===== src/rtl/codon_seq_ctrl_pkg.sv =====
// Shared types and constants for the codon pattern sequencer.
// A pattern is six 4-bit codons, nibble 5 first, padded with CODON_TERM.
package codon_seq_ctrl_pkg;

    typedef enum logic [2:0] {
        ST_IDLE   = 3'd0,
        ST_INIT   = 3'd1,
        ST_RUN    = 3'd2,
        ST_NEXT   = 3'd3,
        ST_FINISH = 3'd4
    } state_t;

    typedef logic [3:0]  codon_t;
    typedef codon_t [5:0] pattern_t;

    localparam codon_t CODON_TERM = 4'hF;
    localparam int     NUM_PAT    = 6;
    localparam int     WDOG_CYC   = 260;

    // Empty table entry: every codon slot holds the terminator.
    function automatic pattern_t pattern_blank();
        return {6{CODON_TERM}};
    endfunction

endpackage


===== src/rtl/codon_seq_ctrl_if.sv =====
// Handshake between the sequencer (master) and the codon counter (slave).
interface codon_seq_ctrl_if;
    import codon_seq_ctrl_pkg::*;

    logic     init_cnt_ena;
    logic     count_ena;
    pattern_t data;
    logic     done_gen;
    pattern_t reg_cnt_cod;

    modport master (
        output init_cnt_ena,
        output count_ena,
        output data,
        input  done_gen,
        input  reg_cnt_cod
    );

    modport slave (
        input  init_cnt_ena,
        input  count_ena,
        input  data,
        output done_gen,
        output reg_cnt_cod
    );

endinterface


===== src/rtl/codon_pat_table.sv =====
// Pattern table: registered write port, asynchronous read port.
// Out-of-range writes are dropped; out-of-range reads return a blank pattern.
module codon_pat_table
    import codon_seq_ctrl_pkg::*;
#(
    parameter int DEPTH = codon_seq_ctrl_pkg::NUM_PAT
) (
    input  logic       clk,
    input  logic       rst,
    input  logic       wr_en,
    input  logic [2:0] wr_idx,
    input  pattern_t   wr_data,
    input  logic [2:0] rd_idx,
    output pattern_t   rd_data
);

    pattern_t mem_r [DEPTH];

    // Table storage, cleared to blank patterns on reset.
    always_ff @(posedge clk or negedge rst) begin
        if (!rst) begin
            for (int i = 0; i < DEPTH; i++) begin
                mem_r[i] <= pattern_blank();
            end
        end else if (wr_en && (32'(wr_idx) < DEPTH)) begin
            mem_r[wr_idx] <= wr_data;
        end
    end

    // Asynchronous read of the entry selected by the current pass.
    always_comb begin
        rd_data = pattern_blank();
        if (32'(rd_idx) < DEPTH) begin
            rd_data = mem_r[rd_idx];
        end else begin
            rd_data = pattern_blank();
        end
    end

endmodule


===== src/rtl/codon_seq_ctrl.sv =====
// Codon sequencer: walks NUM_PAT table patterns through the codon counter,
// one INIT/RUN/NEXT pass each, with a per-pass watchdog and abort.
module codon_seq_ctrl
    import codon_seq_ctrl_pkg::*;
#(
    parameter int NUM_PAT  = codon_seq_ctrl_pkg::NUM_PAT,
    parameter int WDOG_CYC = codon_seq_ctrl_pkg::WDOG_CYC
) (
    input  logic                    clk,
    input  logic                    rst,
    input  logic                    start,
    input  logic                    abort,
    input  logic                    pat_wr_en,
    input  logic [2:0]              pat_wr_idx,
    input  pattern_t                pat_wr_data,
    codon_seq_ctrl_if.master        cnt,
    output logic [2:0]              pass_idx,
    output logic                    busy,
    output logic                    done,
    output logic                    err,
    output pattern_t                results
);

    localparam int WDOG_W = $clog2(WDOG_CYC + 1);

    state_t              state_r, state_nxt_s;
    logic [2:0]          pass_r, pass_nxt_s;
    logic [WDOG_W-1:0]   wdog_r, wdog_nxt_s;
    logic                err_r, err_nxt_s;
    pattern_t            results_r, results_nxt_s;
    logic                tbl_we_s;
    pattern_t            tbl_rd_s;
    logic                init_cnt_ena_r, count_ena_r, busy_r, done_r;

    codon_pat_table #(.DEPTH(NUM_PAT)) u_table (
        .clk     (clk),
        .rst     (rst),
        .wr_en   (tbl_we_s),
        .wr_idx  (pat_wr_idx),
        .wr_data (pat_wr_data),
        .rd_idx  (pass_r),
        .rd_data (tbl_rd_s)
    );

    // Next-state logic; abort overrides start, done_gen and the watchdog.
    always_comb begin
        state_nxt_s   = state_r;
        pass_nxt_s    = pass_r;
        wdog_nxt_s    = wdog_r;
        err_nxt_s     = err_r;
        results_nxt_s = results_r;
        tbl_we_s      = 1'b0;
        if (abort && (state_r != ST_IDLE)) begin
            state_nxt_s = ST_IDLE;
        end else begin
            case (state_r)
                ST_IDLE: begin
                    tbl_we_s = pat_wr_en;
                    if (start) begin
                        state_nxt_s = ST_INIT;
                        pass_nxt_s  = 3'd0;
                        err_nxt_s   = 1'b0;
                    end else begin
                        state_nxt_s = ST_IDLE;
                    end
                end
                ST_INIT: begin
                    wdog_nxt_s  = {WDOG_W{1'b0}};
                    state_nxt_s = ST_RUN;
                end
                ST_RUN: begin
                    wdog_nxt_s = wdog_r + WDOG_W'(1);
                    // done_gen on the expiry cycle still counts as a clean pass.
                    if (cnt.done_gen) begin
                        state_nxt_s = ST_NEXT;
                    end else if (wdog_r == WDOG_W'(WDOG_CYC - 1)) begin
                        err_nxt_s   = 1'b1;
                        state_nxt_s = ST_IDLE;
                    end else begin
                        state_nxt_s = ST_RUN;
                    end
                end
                ST_NEXT: begin
                    results_nxt_s[pass_r] = cnt.reg_cnt_cod[pass_r];
                    if (pass_r == 3'(NUM_PAT - 1)) begin
                        state_nxt_s = ST_FINISH;
                    end else begin
                        pass_nxt_s  = pass_r + 3'd1;
                        state_nxt_s = ST_INIT;
                    end
                end
                ST_FINISH: begin
                    state_nxt_s = ST_IDLE;
                end
                default: begin
                    state_nxt_s = ST_IDLE;
                end
            endcase
        end
    end

    // State and registered outputs, decoded from the next state so they align with it.
    always_ff @(posedge clk or negedge rst) begin
        if (!rst) begin
            state_r        <= ST_IDLE;
            pass_r         <= 3'd0;
            wdog_r         <= {WDOG_W{1'b0}};
            err_r          <= 1'b0;
            results_r      <= {24{1'b0}};
            init_cnt_ena_r <= 1'b0;
            count_ena_r    <= 1'b0;
            busy_r         <= 1'b0;
            done_r         <= 1'b0;
        end else begin
            state_r        <= state_nxt_s;
            pass_r         <= pass_nxt_s;
            wdog_r         <= wdog_nxt_s;
            err_r          <= err_nxt_s;
            results_r      <= results_nxt_s;
            init_cnt_ena_r <= (state_nxt_s == ST_INIT);
            count_ena_r    <= (state_nxt_s == ST_RUN);
            busy_r         <= (state_nxt_s != ST_IDLE);
            done_r         <= (state_nxt_s == ST_FINISH);
        end
    end

    assign cnt.init_cnt_ena = init_cnt_ena_r;
    assign cnt.count_ena    = count_ena_r;
    assign cnt.data         = tbl_rd_s;
    assign pass_idx         = pass_r;
    assign busy             = busy_r;
    assign done             = done_r;
    assign err              = err_r;
    assign results          = results_r;

endmodule


===== src/flat_wrapper.sv =====
// flat-port wrapper written by rule: the top's interface ports become plain ports
module codon_seq_ctrl_flat import codon_seq_ctrl_pkg::*;
#(
    parameter int NUM_PAT  = codon_seq_ctrl_pkg::NUM_PAT,
    parameter int WDOG_CYC = codon_seq_ctrl_pkg::WDOG_CYC
)
  (clk, rst, start, abort, pat_wr_en, pat_wr_idx, pat_wr_data, pass_idx, busy, done, err, results, cnt_init_cnt_ena, cnt_count_ena, cnt_data, cnt_done_gen, cnt_reg_cnt_cod);
  codon_seq_ctrl_if cnt_i ();
  input  logic clk;
  input  logic rst;
  input  logic start;
  input  logic abort;
  input  logic pat_wr_en;
  input  logic [2:0] pat_wr_idx;
  input  pattern_t pat_wr_data;
  output logic [2:0] pass_idx;
  output logic busy;
  output logic done;
  output logic err;
  output pattern_t results;
  output wire logic [$bits(cnt_i.init_cnt_ena)-1:0] cnt_init_cnt_ena;
  output wire logic [$bits(cnt_i.count_ena)-1:0] cnt_count_ena;
  output wire logic [$bits(cnt_i.data)-1:0] cnt_data;
  input wire logic [$bits(cnt_i.done_gen)-1:0] cnt_done_gen;
  input wire logic [$bits(cnt_i.reg_cnt_cod)-1:0] cnt_reg_cnt_cod;
  assign cnt_init_cnt_ena = cnt_i.init_cnt_ena;
  assign cnt_count_ena = cnt_i.count_ena;
  assign cnt_data = cnt_i.data;
  assign cnt_i.done_gen = cnt_done_gen;
  assign cnt_i.reg_cnt_cod = cnt_reg_cnt_cod;
  codon_seq_ctrl #(.NUM_PAT(NUM_PAT), .WDOG_CYC(WDOG_CYC)) u_core (.clk(clk), .rst(rst), .start(start), .abort(abort), .pat_wr_en(pat_wr_en), .pat_wr_idx(pat_wr_idx), .pat_wr_data(pat_wr_data), .cnt(cnt_i), .pass_idx(pass_idx), .busy(busy), .done(done), .err(err), .results(results));
endmodule

===== config.mk =====
export PLATFORM = asap7
export DESIGN_NAME = codon_seq_ctrl_flat
export DESIGN_NICKNAME = d
export VERILOG_FILES = /design/src/rtl/codon_seq_ctrl_pkg.sv /design/src/rtl/codon_seq_ctrl_if.sv /design/src/rtl/codon_pat_table.sv /design/src/rtl/codon_seq_ctrl.sv /design/src/flat_wrapper.sv
export SDC_FILE = /design/constraint.sdc
export NUM_CORES = 1
export LEC_CHECK = 0
export BUFFER_PORTS_ARGS = -buffer_cell BUFx2_ASAP7_75t_R
export CAP_MARGIN = 20
export CORE_MARGIN = 1.2
export CORE_UTILIZATION = 31
export CORNER = BC
export CTS_BUF_LIST = BUFx8_ASAP7_75t_R
export DETAILED_ROUTE_END_ITERATION = 8
export PLACE_DENSITY = 0.54
export SYNTH_ARGS = -nofsm -noshare
export SYNTH_HDL_FRONTEND = slang
export SYNTH_SLANG_ARGS = --single-unit

===== constraint.sdc =====
# times in ps, capacitances in fF
create_clock -name clk -period 230 [get_ports clk]
set_input_delay 46 -clock clk [delete_from_list [all_inputs] [get_ports clk]]
set_output_delay 46 -clock clk [all_outputs]
set_load 0.5 [all_outputs]

===== asap7_excerpts/config.mk =====
# Excerpt of asap7/config.mk
# The design's config.mk overrides what is set with ?=.
export DONT_USE_CELLS          = *x1p*_ASAP7* *xp*_ASAP7*
export DONT_USE_CELLS          += SDF* ICG*
export PLACE_DENSITY ?= 0.60
export MIN_ROUTING_LAYER       ?= M2
export MIN_CLK_ROUTING_LAYER   ?= M4
export MAX_ROUTING_LAYER       ?= M7

===== asap7_excerpts/tech.lef =====
# Excerpt of asap7/lef/asap7_tech_1x_201209.lef
LAYER M1
  TYPE ROUTING ;
  DIRECTION VERTICAL ;
  PITCH 0.036 ;
  WIDTH 0.018 ;
END M1
LAYER M2
  TYPE ROUTING ;
  DIRECTION HORIZONTAL ;
  WIDTH 0.018 ;
  PITCH 0.045 0.036 ;
END M2
LAYER M3
  TYPE ROUTING ;
  DIRECTION VERTICAL ;
  PITCH 0.036 ;
  WIDTH 0.018 ;
END M3
LAYER M4
  TYPE ROUTING ;
  DIRECTION HORIZONTAL ;
  PITCH 0.048 ;
  WIDTH 0.024 ;
END M4
LAYER M5
  TYPE ROUTING ;
  DIRECTION VERTICAL ;
  PITCH 0.048 ;
  WIDTH 0.024 ;
END M5
LAYER M6
  TYPE ROUTING ;
  DIRECTION HORIZONTAL ;
  PITCH 0.064 ;
  WIDTH 0.032 ;
END M6
LAYER M7
  TYPE ROUTING ;
  DIRECTION VERTICAL ;
  PITCH 0.064 ;
  WIDTH 0.032 ;
  TYPE ROUTING ;
  DIRECTION VERTICAL ;
END M7
# Excerpt of asap7/lef/asap7sc7p5t_28_R_1x_220121a.lef
SITE asap7sc7p5t
  CLASS CORE ;
  SIZE 0.054 BY 0.270 ;
END asap7sc7p5t

===== asap7_excerpts/setRC.tcl =====
# Excerpt of asap7/setRC.tcl
# Resistance in kohm and capacitance in fF, per um of wire. Final timing uses extracted values instead.
set_layer_rc -layer M2 -resistance 4.62311E-02 -capacitance 1.84542E-01
set_layer_rc -layer M3 -resistance 3.63251E-02 -capacitance 1.53955E-01
set_layer_rc -layer M4 -resistance 2.03083E-02 -capacitance 1.89434E-01
set_layer_rc -layer M5 -resistance 1.93005E-02 -capacitance 1.71593E-01
set_layer_rc -layer M6 -resistance 1.18619E-02 -capacitance 1.76146E-01
set_layer_rc -layer M7 -resistance 1.25311E-02 -capacitance 1.47030E-01
set_wire_rc -signal -resistance 3.23151E-02 -capacitance 1.73323E-01
set_wire_rc -clock -resistance 5.13971E-02 -capacitance 1.44549E-01

===== asap7_excerpts/cells.lib =====
/* Parts of the Liberty data used for synthesis and timing (excerpt, values as in the source). It
   holds, for a selection of cell families, the type with the most instances after synthesis of the
   first run. It also covers part of the worst setup path after synthesis of the first run. Some of
   that path's arcs have their delay table, with only the index points near the path's slews and
   loads. Of an arc's conditions, only those that set its delay on the path are kept. All files have
   the units and conditions of the first. Everything else is left out. */
/* asap7/lib/NLDM/asap7sc7p5t_AO_RVT_FF_nldm_211120.lib.gz */
library (asap7sc7p5t_AO_RVT_FF_nldm_211120) {
  delay_model : table_lookup;
  capacitive_load_unit (1,ff);
  leakage_power_unit : "1pW";
  time_unit : "1ps";
  voltage_unit : "1V";
  nom_temperature : 0;
  nom_voltage : 0.77;
  operating_conditions (PVT_0P77V_0C) {
    process : 1;
    temperature : 0;
    voltage : 0.77;
  }
  lu_table_template (delay_template_7x7_x1) {
    variable_1 : input_net_transition;
    variable_2 : total_output_net_capacitance;
  }
  cell (AO21x1_ASAP7_75t_R) {
    area : 0.08748;
    leakage_power () {
      value : 82.0151;
    }
    pin (Y) {
      direction : output;
      function : "(A1 * A2) + (B)";
      timing () {
        related_pin : "B";
        timing_sense : positive_unate;
        timing_type : combinational;
        when : "(!A1 * A2)";
        cell_fall (delay_template_7x7_x1) {
          index_1 ("5, 10");
          index_2 ("0.72, 1.44");
          values ( \
            "14.9859, 17.1689", \
            "16.1007, 18.2854" \
          );
        }
      }
    }
    pin (A1) {
      direction : input;
      capacitance : 0.620008;
      rise_capacitance : 0.620008;
      fall_capacitance : 0.611597;
    }
    pin (A2) {
      direction : input;
      capacitance : 0.634173;
      rise_capacitance : 0.634173;
      fall_capacitance : 0.634001;
    }
    pin (B) {
      direction : input;
      capacitance : 0.634463;
      rise_capacitance : 0.626818;
      fall_capacitance : 0.634463;
    }
  }
}
/* asap7/lib/NLDM/asap7sc7p5t_INVBUF_RVT_FF_nldm_220122.lib.gz */
library (asap7sc7p5t_INVBUF_RVT_FF_nldm_211120) {
  lu_table_template (delay_template_7x7_x1) {
    variable_1 : input_net_transition;
    variable_2 : total_output_net_capacitance;
  }
  cell (BUFx2_ASAP7_75t_R) {
    area : 0.0729;
    leakage_power () {
      value : 86.9786;
    }
    pin (Y) {
      direction : output;
      function : "A";
      timing () {
        related_pin : "A";
        timing_sense : positive_unate;
        timing_type : combinational;
        cell_fall (delay_template_7x7_x1) {
          index_1 ("10, 20");
          index_2 ("5.76, 11.52, 23.04");
          values ( \
            "21.0313, 27.9712, 41.4448", \
            "24.1683, 31.066, 44.5322" \
          );
        }
      }
    }
    pin (A) {
      direction : input;
      capacitance : 0.577042;
      rise_capacitance : 0.577042;
      fall_capacitance : 0.576706;
    }
  }
  cell (BUFx3_ASAP7_75t_R) {
    area : 0.08748;
    pin (Y) {
      direction : output;
      function : "A";
      timing () {
        related_pin : "A";
        timing_sense : positive_unate;
        timing_type : combinational;
        cell_fall (delay_template_7x7_x1) {
          index_1 ("5, 10, 20");
          index_2 ("5.76, 11.52");
          values ( \
            "16.5021, 21.2998", \
            "18.1104, 22.91", \
            "21.196, 26.0084" \
          );
        }
      }
    }
    pin (A) {
      direction : input;
      capacitance : 0.693513;
      rise_capacitance : 0.693366;
      fall_capacitance : 0.693513;
    }
  }
  cell (BUFx4f_ASAP7_75t_R) {
    area : 0.11664;
    pin (Y) {
      direction : output;
      function : "A";
      timing () {
        related_pin : "A";
        timing_sense : positive_unate;
        timing_type : combinational;
        cell_fall (delay_template_7x7_x1) {
          index_1 ("10, 20, 40");
          index_2 ("2.88, 5.76, 11.52, 23.04");
          values ( \
            "14.5053, 16.6978, 20.4654, 27.4395", \
            "17.5658, 19.7144, 23.497, 30.4303", \
            "22.1217, 24.4244, 28.3201, 35.3996" \
          );
        }
      }
    }
    pin (A) {
      direction : input;
      capacitance : 1.08995;
      rise_capacitance : 1.08995;
      fall_capacitance : 1.08939;
    }
  }
  cell (INVx1_ASAP7_75t_R) {
    area : 0.04374;
    leakage_power () {
      value : 32.6162;
    }
    pin (Y) {
      direction : output;
      function : "!A";
    }
    pin (A) {
      direction : input;
      capacitance : 0.683716;
      rise_capacitance : 0.683678;
      fall_capacitance : 0.683716;
    }
  }
}
/* asap7/lib/NLDM/asap7sc7p5t_SIMPLE_RVT_FF_nldm_211120.lib.gz */
library (asap7sc7p5t_SIMPLE_RVT_FF_nldm_250407) {
  lu_table_template (delay_template_7x7) {
    variable_1 : input_net_transition;
    variable_2 : total_output_net_capacitance;
  }
  cell (AND2x2_ASAP7_75t_R) {
    area : 0.08748;
    pin (Y) {
      direction : output;
      function : "(A * B)";
      timing () {
        related_pin : "B";
        timing_sense : positive_unate;
        timing_type : combinational;
        cell_fall (delay_template_7x7) {
          index_1 ("10, 20, 40");
          index_2 ("1.44, 2.88, 5.76");
          values ( \
            "15.5715, 17.8149, 21.6388", \
            "18.7696, 20.9977, 24.8384", \
            "23.5796, 25.9486, 29.8863" \
          );
        }
      }
    }
    pin (A) {
      direction : input;
      capacitance : 0.565527;
      rise_capacitance : 0.565527;
      fall_capacitance : 0.554236;
    }
    pin (B) {
      direction : input;
      capacitance : 0.577011;
      rise_capacitance : 0.576139;
      fall_capacitance : 0.577011;
    }
  }
  cell (NOR2x1_ASAP7_75t_R) {
    area : 0.08748;
    cell_leakage_power : 45.8729;
    leakage_power () {
      value : 45.8729;
    }
    pin (Y) {
      direction : output;
      function : "(!A * !B)";
    }
    pin (A) {
      direction : input;
      capacitance : 1.08944;
      rise_capacitance : 1.05275;
      fall_capacitance : 1.08944;
    }
    pin (B) {
      direction : input;
      capacitance : 1.10419;
      rise_capacitance : 1.10419;
      fall_capacitance : 1.10223;
    }
  }
}
/* asap7/lib/NLDM/asap7sc7p5t_SEQ_RVT_FF_nldm_220123.lib */
library (asap7sc7p5t_SEQ_RVT_FF_nldm_220123) {
  lu_table_template (delay_template_7x7) {
    variable_1 : input_net_transition;
    variable_2 : total_output_net_capacitance;
  }
  cell (DFFASRHQNx1_ASAP7_75t_R) {
    area : 0.37908;
    leakage_power () {
      value : 190.671;
    }
    pin (QN) {
      direction : output;
      function : "IQN";
      timing () {
        related_pin : "CLK";
        timing_sense : non_unate;
        timing_type : rising_edge;
        cell_fall (delay_template_7x7) {
          index_1 ("5, 10");
          index_2 ("0.72, 1.44");
          values ( \
            "36.5224, 40.4407", \
            "38.0546, 41.9779" \
          );
        }
      }
    }
    pin (CLK) {
      direction : input;
      capacitance : 0.503152;
      rise_capacitance : 0.503152;
      fall_capacitance : 0.502958;
    }
    pin (D) {
      direction : input;
      capacitance : 0.623429;
      rise_capacitance : 0.623429;
      fall_capacitance : 0.620511;
    }
    pin (RESETN) {
      direction : input;
      capacitance : 0.802909;
      rise_capacitance : 0.802909;
      fall_capacitance : 0.800303;
    }
    pin (SETN) {
      direction : input;
      capacitance : 1.16446;
      rise_capacitance : 1.16211;
      fall_capacitance : 1.16446;
    }
    ff (IQN,IQNN) {
      clear : "!SETN";
      clocked_on : "CLK";
      next_state : "!D";
      preset : "!RESETN";
    }
  }
}

* After elaboration in Yosys (flattened, before gate mapping)
Cells that the tools add are included.
Widths: inputs -> output; s select.
** Operators by class
- Add/subtract/negate cells :: 2
- Multipliers :: 0
- Div/mod/pow operators :: 0
- $lt $le $gt $ge :: 7
- Eq/ne operators :: 12
- Shift-type cells :: 0
- Mux-type cells :: 28
- Bitwise logic cells :: 3
- Reductions and logical operators :: 14
** Operators by type and width (count)
- $bwmux 144 :: 1
- $mux 24 :: 4
- $bmux 24 s3 :: 1
- $demux 24 s3 :: 1
- $bwmux 24 :: 1
- $pmux 9 s2 :: 1
- $mux 3 :: 5
- $bmux 4 s3 :: 1
- $demux 4 s3 :: 1
- $pmux 3 s4 :: 1
- $add 9x1->9 const B :: 1
- $eq 3x2->1 const B :: 3
- $eq 9x9->1 const B :: 1
- $ge 4x4->1 const B :: 2
- $mux 4 :: 2
- $not 3->4 :: 2
- $eq 3x1->1 const B :: 2
- $eq 3x3->1 const B :: 2
- $lt 3x3->1 const B :: 2
- $mux 1 :: 6
- $ne 2x2->1 const B :: 3
- $pmux 3 s2 :: 1
- $reduce_bool 2->1 :: 3
- $reduce_bool 3->1 :: 2
- 13 further kinds :: 17
** Word-level totals
- Bits in registers :: 188
- Latch bits :: 0
- RAM bits :: 0
- Memory bits (read-only) :: 0
- Word-level logic and storage cells :: 116
- Memories :: 0

* Logic depth before layout (Yosys ltp)
Gate-level depths: netlist of the first run.
- Depth after elaboration :: 6
- Depth in mapped cells :: 7
- Gate-level depth less buffers :: 5

* Hierarchy
From an unflattened synthesis of the first run, not the netlist that was laid out.
** Unflattened totals
- Cell total of the unflattened synthesis :: 1096
- Area total of the unflattened synthesis :: 153.498 µm²
** Modules (own cells, without submodules)
- codon_pat_table :: instances 1, cells an instance 823, area an instance 117.092 µm², seq. area each 54.588 µm²
- codon_seq_ctrl :: instances 1, cells an instance 273, area an instance 36.406 µm², seq. area each 16.300 µm²

* Worst setup path before layout of the first run
No wires, ideal clock.
- Path kind :: register to output
- Start :: reg u_core.pass_r[1] (netlist: u_core.pass_idx[1])
- End :: out cnt_data[13]
- Data arrival time :: 170.2 ps
- Slack :: 13.8 ps
- Cell stages (with the launch flop) :: 8
- Path buffers :: 3
- Cell sequence :: DFFASRHQNx1 BUFx4f BUFx3 BUFx2 AND2x2 AO21x1 AO33x2 AOI21x1
** Between the ends
- Word-level cells in the longest chain between the ends :: 5
- Elaborated cells between the ends (all ways) :: 6
- Those cells by class :: order compare: 1; mux: 4; bitwise: 1
** RTL lines
- start, declared :: line codon_seq_ctrl.sv:27 : logic [2:0] pass_r, pass_nxt_s;
- start signal, assigned :: line codon_seq_ctrl.sv:116 : pass_r <= pass_nxt_s;
- $not 3->4 (implied by the code) :: line codon_pat_table.sv:34 : rd_data = mem_r[rd_idx];
- $bmux 24 s3 :: line codon_pat_table.sv:34
- $mux 24 (implied by the code) (2 in a row) :: line codon_pat_table.sv:34
- $mux 24 (*) :: line codon_pat_table.sv:33 : if (32'(rd_idx) < DEPTH) begin
- end, declared :: line flat_wrapper.sv:23 : output wire logic [$bits(cnt_i.data)-1:0] cnt_data;
Every way passes the cells marked *; elsewhere a longest branch is shown, timed or not. The select of a mux whose other input is x is not followed.

* Worst setup path after layout of the first run
- Start :: reg u_core.pass_r[1] (netlist: u_core.pass_idx[1])
- End :: out cnt_data[22]
Same word-level chain as after synthesis.

* Cells and area after synthesis of the first run, for the excerpt's cell types
** Instances and area
- AO21x1 :: count 194, area of all instances 16.971 µm²
- DFFASRHQNx1 :: count 187, area of all instances 70.888 µm²
- NOR2x1 :: count 152, area of all instances 13.297 µm²
- INVx1 :: count 59, area of all instances 2.581 µm²
- BUFx2 :: count 37, area of all instances 2.697 µm²
- AND2x2 :: count 35, area of all instances 3.062 µm²
- BUFx3 :: count 18, area of all instances 1.575 µm²
- BUFx4f :: count 10, area of all instances 1.166 µm²
- other types (26) :: count 237, area of all instances 26.186 µm²
- all cells :: count 929, area of all instances 138.423 µm²

* Cell delays on the worst setup path before layout of the first run
No wires, ideal clock.
** Launch
- Path kind :: register to output
- Launch clock arrival :: 0.0 ps
** Arcs
- DFFASRHQNx1 :: arc CLK to QN, edge in and out rise to fall, input slew 0.0 ps, output load 1.09 fF, cell delay 37.0 ps
- BUFx4f :: arc A to Y, edge in and out fall to fall, input slew 16.8 ps, output load 8.06 fF, cell delay 20.2 ps
- BUFx3 :: arc A to Y, edge in and out fall to fall, input slew 13.5 ps, output load 8.58 fF, cell delay 21.5 ps
- BUFx2 :: arc A to Y, edge in and out fall to fall, input slew 17.3 ps, output load 5.77 fF, cell delay 23.3 ps
- AND2x2 :: arc B to Y, edge in and out fall to fall, input slew 17.4 ps, output load 0.63 fF, cell delay 16.7 ps
- AO21x1 :: arc B to Y, edge in and out fall to fall, input slew 5.6 ps, output load 0.51 fF, cell delay 14.5 ps
- AO33x2 :: arc B2 to Y, edge in and out fall to fall, input slew 6.5 ps, output load 1.24 fF, cell delay 28.3 ps
- AOI21x1 :: arc B to Y, edge in and out fall to rise, input slew 10.7 ps, output load 0.50 fF, cell delay 8.6 ps
** At the end point
- Data arrival time :: 170.2 ps
- Data required time :: 184.0 ps
- Slack :: 13.8 ps

==> results of run 1 <==
## repair_timing
item,in CTS,in global routing
setup endpoints to repair,25,31
setup buffers,9,0
pin swaps,15,14
gates resized for setup,34,9
gates cloned,2,0
## sequential cells by signal (all words and copies together), names as in the netlist
register                 cells
u_core.state_r               2
u_core.results              24
u_core.err                   1
u_core.cnt.init_cnt_ena      1
u_core.busy                  1
u_core.wdog_r                9
u_core.pass_idx              3
u_core.cnt.count_ena         1
u_core.u_table.mem_r       144
u_core.done                  1
## cells by family after synthesis
logic type / count (synthesis)
compound gates: 325
xor+xnor: 2
buf+inv: 129
flops: 187
other cells: 1
simple gates: 285
## worst register-to-register path: cells and delay by family, from the launching register on
| family | cells | stage delay, ps |
|---|---|---|
| AO/OA/AOI/OAI | 3 | 92 |
| buffers and inverters | 4 | 60 |
| flip-flops | 1 | 49 |
| AND/OR/NAND/NOR | 1 | 8 |
## power breakdown
| group | internal (W) | switching (W) |
|---|---|---|
| clock network | 0.000436 | 0.000460 |
| logic | 0.00192 | 0.00143 |
| registers | 0.00204 | 0.000429 |
## worst paths after layout
kind                                                 end  slack [ps]  cells after the start
max in group asynchronous       u_core.u_table.mem_r[47]         108                      2
worst max register to register        u_core.results[16]           7                      8
worst min register to register          u_core.wdog_r[8]          38                      1
min in group clk                u_core.u_table.mem_r[72]          12                      2
worst max-delay path                        cnt_data[22]         -49                      6
worst min-delay path                    u_core.wdog_r[0]          -5                      1
## layout make-up
class,instances,area (um2)
tap,154,4.49
tie,187,8.18
fill,2131,271
clock buffer,21,3.67
multi-input combinational,612,59.0
sequential,187,70.9
timing repair buffer,180,16.7
clock inverter,11,0.831
inverter,61,2.83
## stage by stage
step,hold WS (ps),std cells,TNS [ps]
after floorplan,20.2,1115,0
after CTS,6.07,1413,-1092
after detailed placement,38.0,1371,0
after global placement,38.2,1371,0
final,-4.84,1413,-1107
after global routing,4.28,1413,-1352
## routing by layer
metal | vias to the layer above | share of wire [%] | routed length, um | global-route usage [%]
M3 | 519 | 47 | 1590 | 14.2
M5 | 2 | 1.4 | 48 | 1.14
M7 | - | 0 | 0 | 0
M6 | 2 | 0 | 0 | 0
M4 | 54 | 8.6 | 293 | 2.54
M2 | 5774 | 43 | 1460 | 18.4
M1 | 3632 | - | - | -
## layout by cell type (no fill, tap or decap), types with 25 or more instances in the layout
cell type and n:
AND2x2 35, AO21x1 194, AOI21x1 26, BUFx2 95, BUFx3 49, BUFx6f 30
DFFASRHQNx1 187, INVx1 61, NAND2x1 33, NOR2x1 152, OA21x2 29, OR3x1 25
TIEHIx1 187
==> impl_metrics.tcl, run 1 <==
set metrics [dict create \
    tightestPinTransition_ps 184 \
    synthToLayoutAreaGrowth_pct 20.4 \
    post_synth_most_frequent_cells "194 x AO21x1, 187 x DFFASRHQNx1, 152 x NOR2x1, 59 x INVx1, 37 x BUFx2" \
    post-place-ws_ps 1.00 \
    total_leakage_power_nw 81.0 \
    core.rowCount 77 \
    yosys.area_share.simple_pct 18.4 \
    synth.largest_area_cell "DFFASRHQNx1" \
    tritoncts "done" \
    drv.max_cap_violation_count 0 \
    gp_congestion 0.550 \
    cts_root_buf "BUFx8" \
    post_synth_top_area_share_pct 51.2 \
    failed_checks "negative hold slack, negative setup slack" \
    synthMostInstantiatedCell "AO21x1" \
    overall_routed_net_length_um 3400 \
    clock-skew-final_ps 5.81 \
    synth_comb_area_leader "compound AO/OA/AOI/OAI gates" \
    synth_area_um2 138 \
    critPathMaxStageDelay_ps 47 \
    place.port_buffers 112 \
    setup.worst_path.start_class "flop" \
    holdWs_ps -4.84 \
    crit_path_end_kind "output port" \
    cts_buffers 17 \
    hold_viol_final 3 \
    timing_worst_setup_path_type "reg2out" \
    floorplan.die.width_um 23.5 \
    synth_compound_area_share_pct 24.0 \
    avgSynthCellArea_um2 0.149 \
    vdd.ir_drop.worst_mv 7.99 \
    nets 1303 \
    asyncSetResetFlopFracSynth_pct 100 \
    dr.pass1.iters 4 \
    grt_pass1_vias 8965 \
    timing.final.crit_period_ps 279 \
    hold_buffers 0 \
    post_drt_wl_per_cell_um 2.40 \
    outcome "complete, but fails checks" \
    worstHoldPathType "in2async" \
    cts_num_sinks 187 \
    antenna_cells_inserted 0 \
    finalSetupViolCount 24 \
    synth_adder_area_share_pct 0 \
    synth-warning-count 1 \
    critical_path.startpoint "u_core.pass_idx[1]" \
    post-route-worst-setup-slack_ps -49.2 \
    critical_path.most_common_cell "BUFx6f" \
    htree_levels 4 \
    slew-limit-headroom_pct 42.5 \
    crit_path_cell_trace "BUFx6f, AND2x2, BUFx6f, AO33x2, AOI21x1, BUFx3" \
    core_um2 438 \
    synth-seq-cells 187 \
    finish.utilization_pct 38.1 \
    largest_net_degree_at_the_start_of_global_routing 49 \
    critical_path_arrival_ps 233 \
    ys_top_cells_by_area "DFFASRHQNx1 51%, AO21x1 12%, NOR2x1 9.6%" \
    via_count 9983 \
    timing.final.max_slew_violations 0 \
    drtAntennaViolNets 0 \
    ys_dominant_reg_cell "DFFASRHQNx1" \
    fp.dieH_um 23.5 \
    post_synth_inst_count 929 \
    synthDistinctLibCells 34 \
    crit-reg2reg-launch "u_core.pass_idx[0]" \
    timing.fmax_mhz 3580 \
    clk_pin_slew_worst_paths_ps 17 \
    synth_xor_xnor_area_share_pct 0.242 \
    clock_tree.buffer_depth 2 \
    synth_seq_area_share_pct 51.2 \
    ios 113 \
    gr-total-overflow 0 \
    grt.total_usage_pct 7.41 \
    worst_path_max_delay_cell "DFFASRHQNx1" \
    fin_total_pwr_w 0.00671 \
    layout_worst_path_cycle_share_pct 121 \
    crit_required_ps 184 \
    route.detailed.drc 0 \
    rsz0062_at_grt "true" \
    die_area_um2 554 \
    cp_max_fo 27 \
    dpl.hpwl_um 2270 \
    detail_route.vias_per_cell 7.07 \
    cell_area_after_layout_um2 167 \
    placedInstanceArea_um2 160 \
    dr.first_iter.drc_count 233 \
    critPathTopFamily "buffers and inverters" \
    powerDensity_mw_per_mm2 40300 \
    grt_pass1_wl_um 5200 \
    path_buf_inv 3 \
    post_route_cells_drive_above_1_share_pct 26.1 \
    worst_skew_pair.late_latency_ps 53 \
    initial_util_pct 31.6 \
]
No activity file was read; power rests on OpenSTA's default activity.
==> run 2, diff against run 1 <==
--- a/config.mk
+++ b/config.mk
@@ -7,11 +7,12 @@
 export LEC_CHECK = 0
 export BUFFER_PORTS_ARGS = -buffer_cell BUFx2_ASAP7_75t_R
 export CAP_MARGIN = 20
-export CORE_MARGIN = 1.2
+export CORE_MARGIN = 0.5
 export CORE_UTILIZATION = 31
 export CORNER = BC
 export CTS_BUF_LIST = BUFx8_ASAP7_75t_R
 export DETAILED_ROUTE_END_ITERATION = 8
+export GPL_TIMING_DRIVEN = 0
 export PLACE_DENSITY = 0.54
 export SYNTH_ARGS = -nofsm -noshare
 export SYNTH_HDL_FRONTEND = slang
==> run 2 against run 1 <==
The flow finishes with violations (negative setup slack). Cell count grew 2.0%. Routed wire length grew 18%. Register-to-register slack is essentially flat. Non-clock buffer count grew 27. Critical path type unchanged.
==> impl_metrics.tcl, run 2 (same netlist as run 1, synthesis figures left out) <==
set metrics [dict create \
    fp.dieH_um 22.1 \
    clk_pin_slew_worst_paths_ps 14 \
    mostFrequentLayoutCells "194 x AO21x1, 187 x DFFASRHQNx1, 187 x TIEHIx1, 152 x NOR2x1, 112 x BUFx2" \
    finalSetupViolCount 24 \
    finish.utilization_pct 38.4 \
    ios 113 \
    worst_skew_pair.late_latency_ps 51 \
    core.rowCount 78 \
    crit_path_cell_trace "BUFx6f, BUFx2, OR3x1, AND3x1, AO32x1, AOI21x1, BUFx2" \
    clock_tree.buffer_depth 2 \
    powerDensity_mw_per_mm2 40600 \
    fin_cells 1441 \
    critPathMaxStageDelay_ps 43 \
    total_leakage_power_nw 85.8 \
    slew-limit-headroom_pct 47.2 \
    critical_path.most_common_cell "BUFx2" \
    post_route_cells_drive_above_1_share_pct 27.8 \
    antenna_cells_inserted 0 \
    via_count 10647 \
    post_drt_wl_per_cell_um 2.77 \
    route.detailed.drc 0 \
    timing.reg2reg.worst_path_depth 5 \
    failed_checks "negative setup slack" \
    cp_max_fo 10 \
    clock-skew-final_ps 3.37 \
    largest_net_degree_at_the_start_of_global_routing 73 \
    critPathTopFamily "buffers and inverters" \
    path_buf_inv 3 \
    cts_buffers 17 \
    worstHoldPathType "in2async" \
    tightestPinTransition_ps 169 \
    gp_congestion 0.562 \
    die_area_um2 490 \
    gr-total-overflow 0 \
    cts_root_buf "BUFx8" \
    nets 1330 \
    crit_required_ps 184 \
    setup.worst_path.start_class "flop" \
    drv.max_cap_violation_count 0 \
    detail_route.vias_per_cell 7.39 \
    critical_path_arrival_ps 238 \
    post-place-ws_ps -40.2 \
    worst_path_max_delay_cell "DFFASRHQNx1" \
    timing_worst_setup_path_type "reg2out" \
    synthToLayoutAreaGrowth_pct 22.9 \
    cts_num_sinks 187 \
    max_flop_register "u_core.u_table.mem_r" \
    floorplan.die.width_um 22.1 \
    timing.final.max_slew_violations 0 \
    initial_util_pct 31.2 \
    critical_path.startpoint "u_core.pass_idx[1]" \
    timing.final.crit_period_ps 284 \
    grt_pass1_wl_um 5750 \
    layout_worst_path_cycle_share_pct 123 \
    core_um2 444 \
    tritoncts "done" \
    crit-reg2reg-launch "u_core.wdog_r[0]" \
    dr.pass1.iters 3 \
    vdd.ir_drop.worst_mv 9.87 \
    post-route-worst-setup-slack_ps -53.9 \
    hold_viol_final 0 \
    htree_levels 4 \
    dpl.cell_count 1385 \
    timing.setup.tns_ps -1201 \
    overall_routed_net_length_um 3990 \
    grt_pass1_vias 9250 \
    outcome "complete, but fails checks" \
    mostFrequentLayoutCell "AO21x1" \
    dr.first_iter.drc_count 212 \
    regToRegSetupSlack_ps 8 \
    rsz0062_at_grt "true" \
    crit_path_end_kind "output port" \
    place.port_buffers 112 \
    timing.fmax_mhz 3520 \
    grt.total_usage_pct 9.90 \
    hold_buffers 0 \
    largest_register_ff_count 144 \
    drtAntennaViolNets 0 \
    dpl.hpwl_um 2630 \
    regToRegEndpoint "u_core.wdog_r[6]" \
]
run 2: cell count changes in the layout (fill, tap and decap cells not counted), moves of 7 or more:
cell,delta
AND2x4,+7
BUFx4f,+9
BUFx6f,-14
BUFx3,+7
BUFx2,+17
AND2x2,-7
run 2: per-layer routing:
layer  global-route usage (%)  wire (um)
M7                          0          0
M6                          0          0
M5                       1.49         58
M4                       2.75        379
M3                       19.3       1900
M2                       25.1       1650
run 2: where the power goes:
| part | internal, W | switching (W) |
|---|---|---|
| clock | 0.000387 | 0.000474 |
| combinational | 0.00204 | 0.00155 |
| sequential | 0.00204 | 0.000415 |
| total | 0.00447 | 0.00244 |
run 2: worst reg2reg max path: stages (launching register included):
cell and delay, ps:
DFFASRHQNx1 56, OR3x1 34, OR4x1 43, OR4x1 35
XOR2x2 27, AND2x4 13
run 2: per-stage QoR:
| step | hold slack, ps | cell area, um2 | total power, W |
|---|---|---|---|
| 6_report | 7.86 | 170 | 0.00690 |
| 4_1_cts | 9.94 | 169 | 0.00686 |
| 2_1_floorplan | 20.2 | 147 | 0.00493 |
| 3_3_place_gp | 38.0 | 159 | 0.00572 |
| 3_5_place_dp | 38.1 | 160 | 0.00570 |
| 5_1_grt | 7.51 | 170 | 0.00714 |
run 2: cell type report:
class                      count  area [um2]
clock buffer                  18        3.15
tie                          187        8.18
multi-input combinational    612        59.4
tap                          156        4.55
sequential                   187        70.9
buffer                        66        7.58
timing repair buffer         141        12.2
clock inverter                13        1.31
fill                        2221         273
inverter                      61        2.86
run 2: worst max path at each step:
| stage | end | slack [ps] | depth (start not counted) |
|---|---|---|---|
| detailed placement | cnt_data[19] | -40 | 8 |
| global placement | u_core.u_table.mem_r[65] | -267 | 1 |
| finish | cnt_data[20] | -54 | 7 |
| CTS | cnt_data[2] | -53 | 8 |
| floorplan | cnt_data[13] | 14 | 7 |
| global route | cnt_data[4] | -64 | 8 |
run 2: repair_timing:
action | in CTS | in global routing
cloned | 3 | 0
resized for setup | 96 | 11
pin swaps | 11 | 1
setup buffers | 17 | 7
setup endpoints to repair | 26 | 26
==> run 3, diff against run 2 <==
--- a/config.mk
+++ b/config.mk
@@ -14,6 +14,7 @@
 export DETAILED_ROUTE_END_ITERATION = 8
 export GPL_TIMING_DRIVEN = 0
 export PLACE_DENSITY = 0.54
+export SETUP_SLACK_MARGIN = 2.0
 export SYNTH_ARGS = -nofsm -noshare
 export SYNTH_HDL_FRONTEND = slang
 export SYNTH_SLANG_ARGS = --single-unit
==> run 3 against run 2 <==
The flow still finishes with violations (negative setup slack). Register-to-register slack about the same. Final area about the same. Fmax down 0.41%. Worst hold slack lost 0.38 ps. Cell count about the same. Die area unchanged. Sequential share of layout area about the same. Critical path depth is the same. Clock skew about the same. Critical path type unchanged. Critical endpoint unchanged.
==> impl_metrics.tcl, run 3 (same netlist as run 1, synthesis figures left out) <==
set metrics [dict create \
    dpl.cell_count 1385 \
    place.port_buffers 112 \
    fp.dieH_um 22.1 \
    htree_levels 4 \
    timing.final.crit_period_ps 285 \
    finalSetupViolCount 24 \
    slew-limit-headroom_pct 47.3 \
    clock_tree.buffer_depth 2 \
    cts_root_buf "BUFx8" \
    cp_max_fo 10 \
    post-route-worst-setup-slack_ps -55.0 \
    grt_pass1_vias 9250 \
    grtUsagem3_pct 19.3 \
    clk_pin_slew_worst_paths_ps 14 \
    post_route_cells_drive_above_1_share_pct 27.8 \
    clock-skew-final_ps 3.35 \
    crit_path_cell_trace "BUFx6f, BUFx2, OR3x1, AND3x1, AO32x1, AOI21x1, BUFx2" \
    post_drt_wl_per_cell_um 2.78 \
    nets 1331 \
    fillCellCount 2222 \
    timing_worst_setup_path_type "reg2out" \
    crit_required_ps 184 \
    grt_pass1_wl_um 5750 \
    holdWs_ps 7.48 \
    powerDensity_mw_per_mm2 40600 \
    grt.total_usage_pct 9.90 \
    initial_util_pct 31.2 \
    ios 113 \
    floorplan.die.width_um 22.1 \
    timing.fmax_mhz 3510 \
    worst_skew_pair.late_latency_ps 51 \
    layout_worst_path_cycle_share_pct 124 \
    dpl.hpwl_um 2630 \
    core_um2 444 \
    setup.worst_path.start_class "flop" \
    fin_total_pwr_w 0.00691 \
    tightestPinTransition_ps 168 \
    worstHoldPathType "in2async" \
    largest_net_degree_at_the_start_of_global_routing 73 \
    hold_viol_final 0 \
    timing.setup.tns_ps -1221 \
    critical_path_arrival_ps 239 \
    overall_routed_net_length_um 4010 \
    critPathTopFamily "buffers and inverters" \
    gr-max-usage-layer "M2" \
    rsz0062_at_grt "true" \
    critical_path.most_common_cell "BUFx2" \
    outcome "complete, but fails checks" \
    timing.final.max_slew_violations 0 \
    mostFrequentLayoutCells "194 x AO21x1, 187 x DFFASRHQNx1, 187 x TIEHIx1, 152 x NOR2x1, 111 x BUFx2" \
    via_count 10693 \
    core.rowCount 78 \
    detail_route.vias_per_cell 7.42 \
    worst_path_max_delay_cell "DFFASRHQNx1" \
    gp_congestion 0.562 \
    antenna_cells_inserted 0 \
    crit_path_end_kind "output port" \
    vdd.ir_drop.worst_mv 9.89 \
    grt_util_m2_pct 25.1 \
    dr.first_iter.drc_count 212 \
    synthToLayoutAreaGrowth_pct 23.0 \
    tritoncts "done" \
    gr-total-overflow 0 \
    drv.max_cap_violation_count 0 \
    fin_cells 1442 \
    max_flop_register "u_core.u_table.mem_r" \
    cts_num_sinks 187 \
    mostFrequentLayoutCell "AO21x1" \
    route.detailed.drc 0 \
    failed_checks "negative setup slack" \
    critPathMaxStageDelay_ps 43 \
    grtUsagem4_pct 2.75 \
    largest_register_ff_count 144 \
    total_leakage_power_nw 86.0 \
    cts_buffers 17 \
    hold_buffers 0 \
    dr.pass1.iters 4 \
    path_buf_inv 3 \
    drtAntennaViolNets 0 \
    die_area_um2 490 \
]
run 3: changes by cell type in the layout (fill, tap and decap cells not counted), sizes merged:
cell / delta
BUF: +1
run 3: repair_timing:
action	4_1_cts	5_1_grt
endpoints found under the setup margin	26	26
cloned	3	1
setup buffers	17	7
pin swaps	11	1
endpoints found under the hold margin	0	0
gates resized for setup	96	12
run 3: cell type report:
| class | count | area (um2) | area share, % |
|---|---|---|---|
| Tap cell | 156 | 4.55 | 2.67 |
| Sequential cell | 187 | 70.9 | 41.6 |
| Buffer | 66 | 7.58 | 4.45 |
| Multi-Input combinational cell | 612 | 59.4 | 34.9 |
| Inverter | 61 | 2.86 | 1.68 |
| Clock inverter | 13 | 1.31 | 0.771 |
| Tie cell | 187 | 8.18 | 4.80 |
| Clock buffer | 18 | 3.15 | 1.85 |
| Timing Repair Buffer | 142 | 12.3 | 7.24 |
run 3: stage by stage:
step	utilization [%]	setup WS, ps	area, um2
6_report	38.4	-55.0	170
2_1_floorplan	-	13.8	147
5_1_grt	38.4	-63.8	170
3_5_place_dp	36.1	-40.2	160
3_3_place_gp	35.9	-267	159
4_1_cts	38.1	-52.6	169
run 3: layer usage:
metal  wire length, um  vias up
M5                  58        0
M2                1650     6265
M7                   0        -
M4                 386       51
M1                   -     3686
M3                1910      691
M6                   0        0
run 3: worst register-to-register path: stages (launching register included):
cell         delay [ps]
DFFASRHQNx1          56
OR3x1                34
OR4x1                43
OR4x1                35
XOR2x2               27
AND2x4               13
run 3: where the power goes:
group / internal, W / switching [W]
Sequential: 0.00204 / 0.000415
Clock: 0.000387 / 0.000474
Combinational: 0.00204 / 0.00155
Total: 0.00447 / 0.00244
run 3: final timing paths:
path | slack [ps] | cells after the start | to | from
max in group asynchronous | 63 | 2 | u_core.u_table.mem_r[113] | rst
max | -55 | 7 | cnt_data[20] | u_core.pass_idx[1]
min | 7 | 1 | u_core.wdog_r[0] | rst
min reg2reg | 38 | 1 | u_core.wdog_r[8] | u_core.wdog_r[8]
max reg2reg | 8 | 5 | u_core.wdog_r[6] | u_core.wdog_r[0]
min in group clk | 10 | 2 | u_core.u_table.mem_r[61] | pat_wr_data[13]
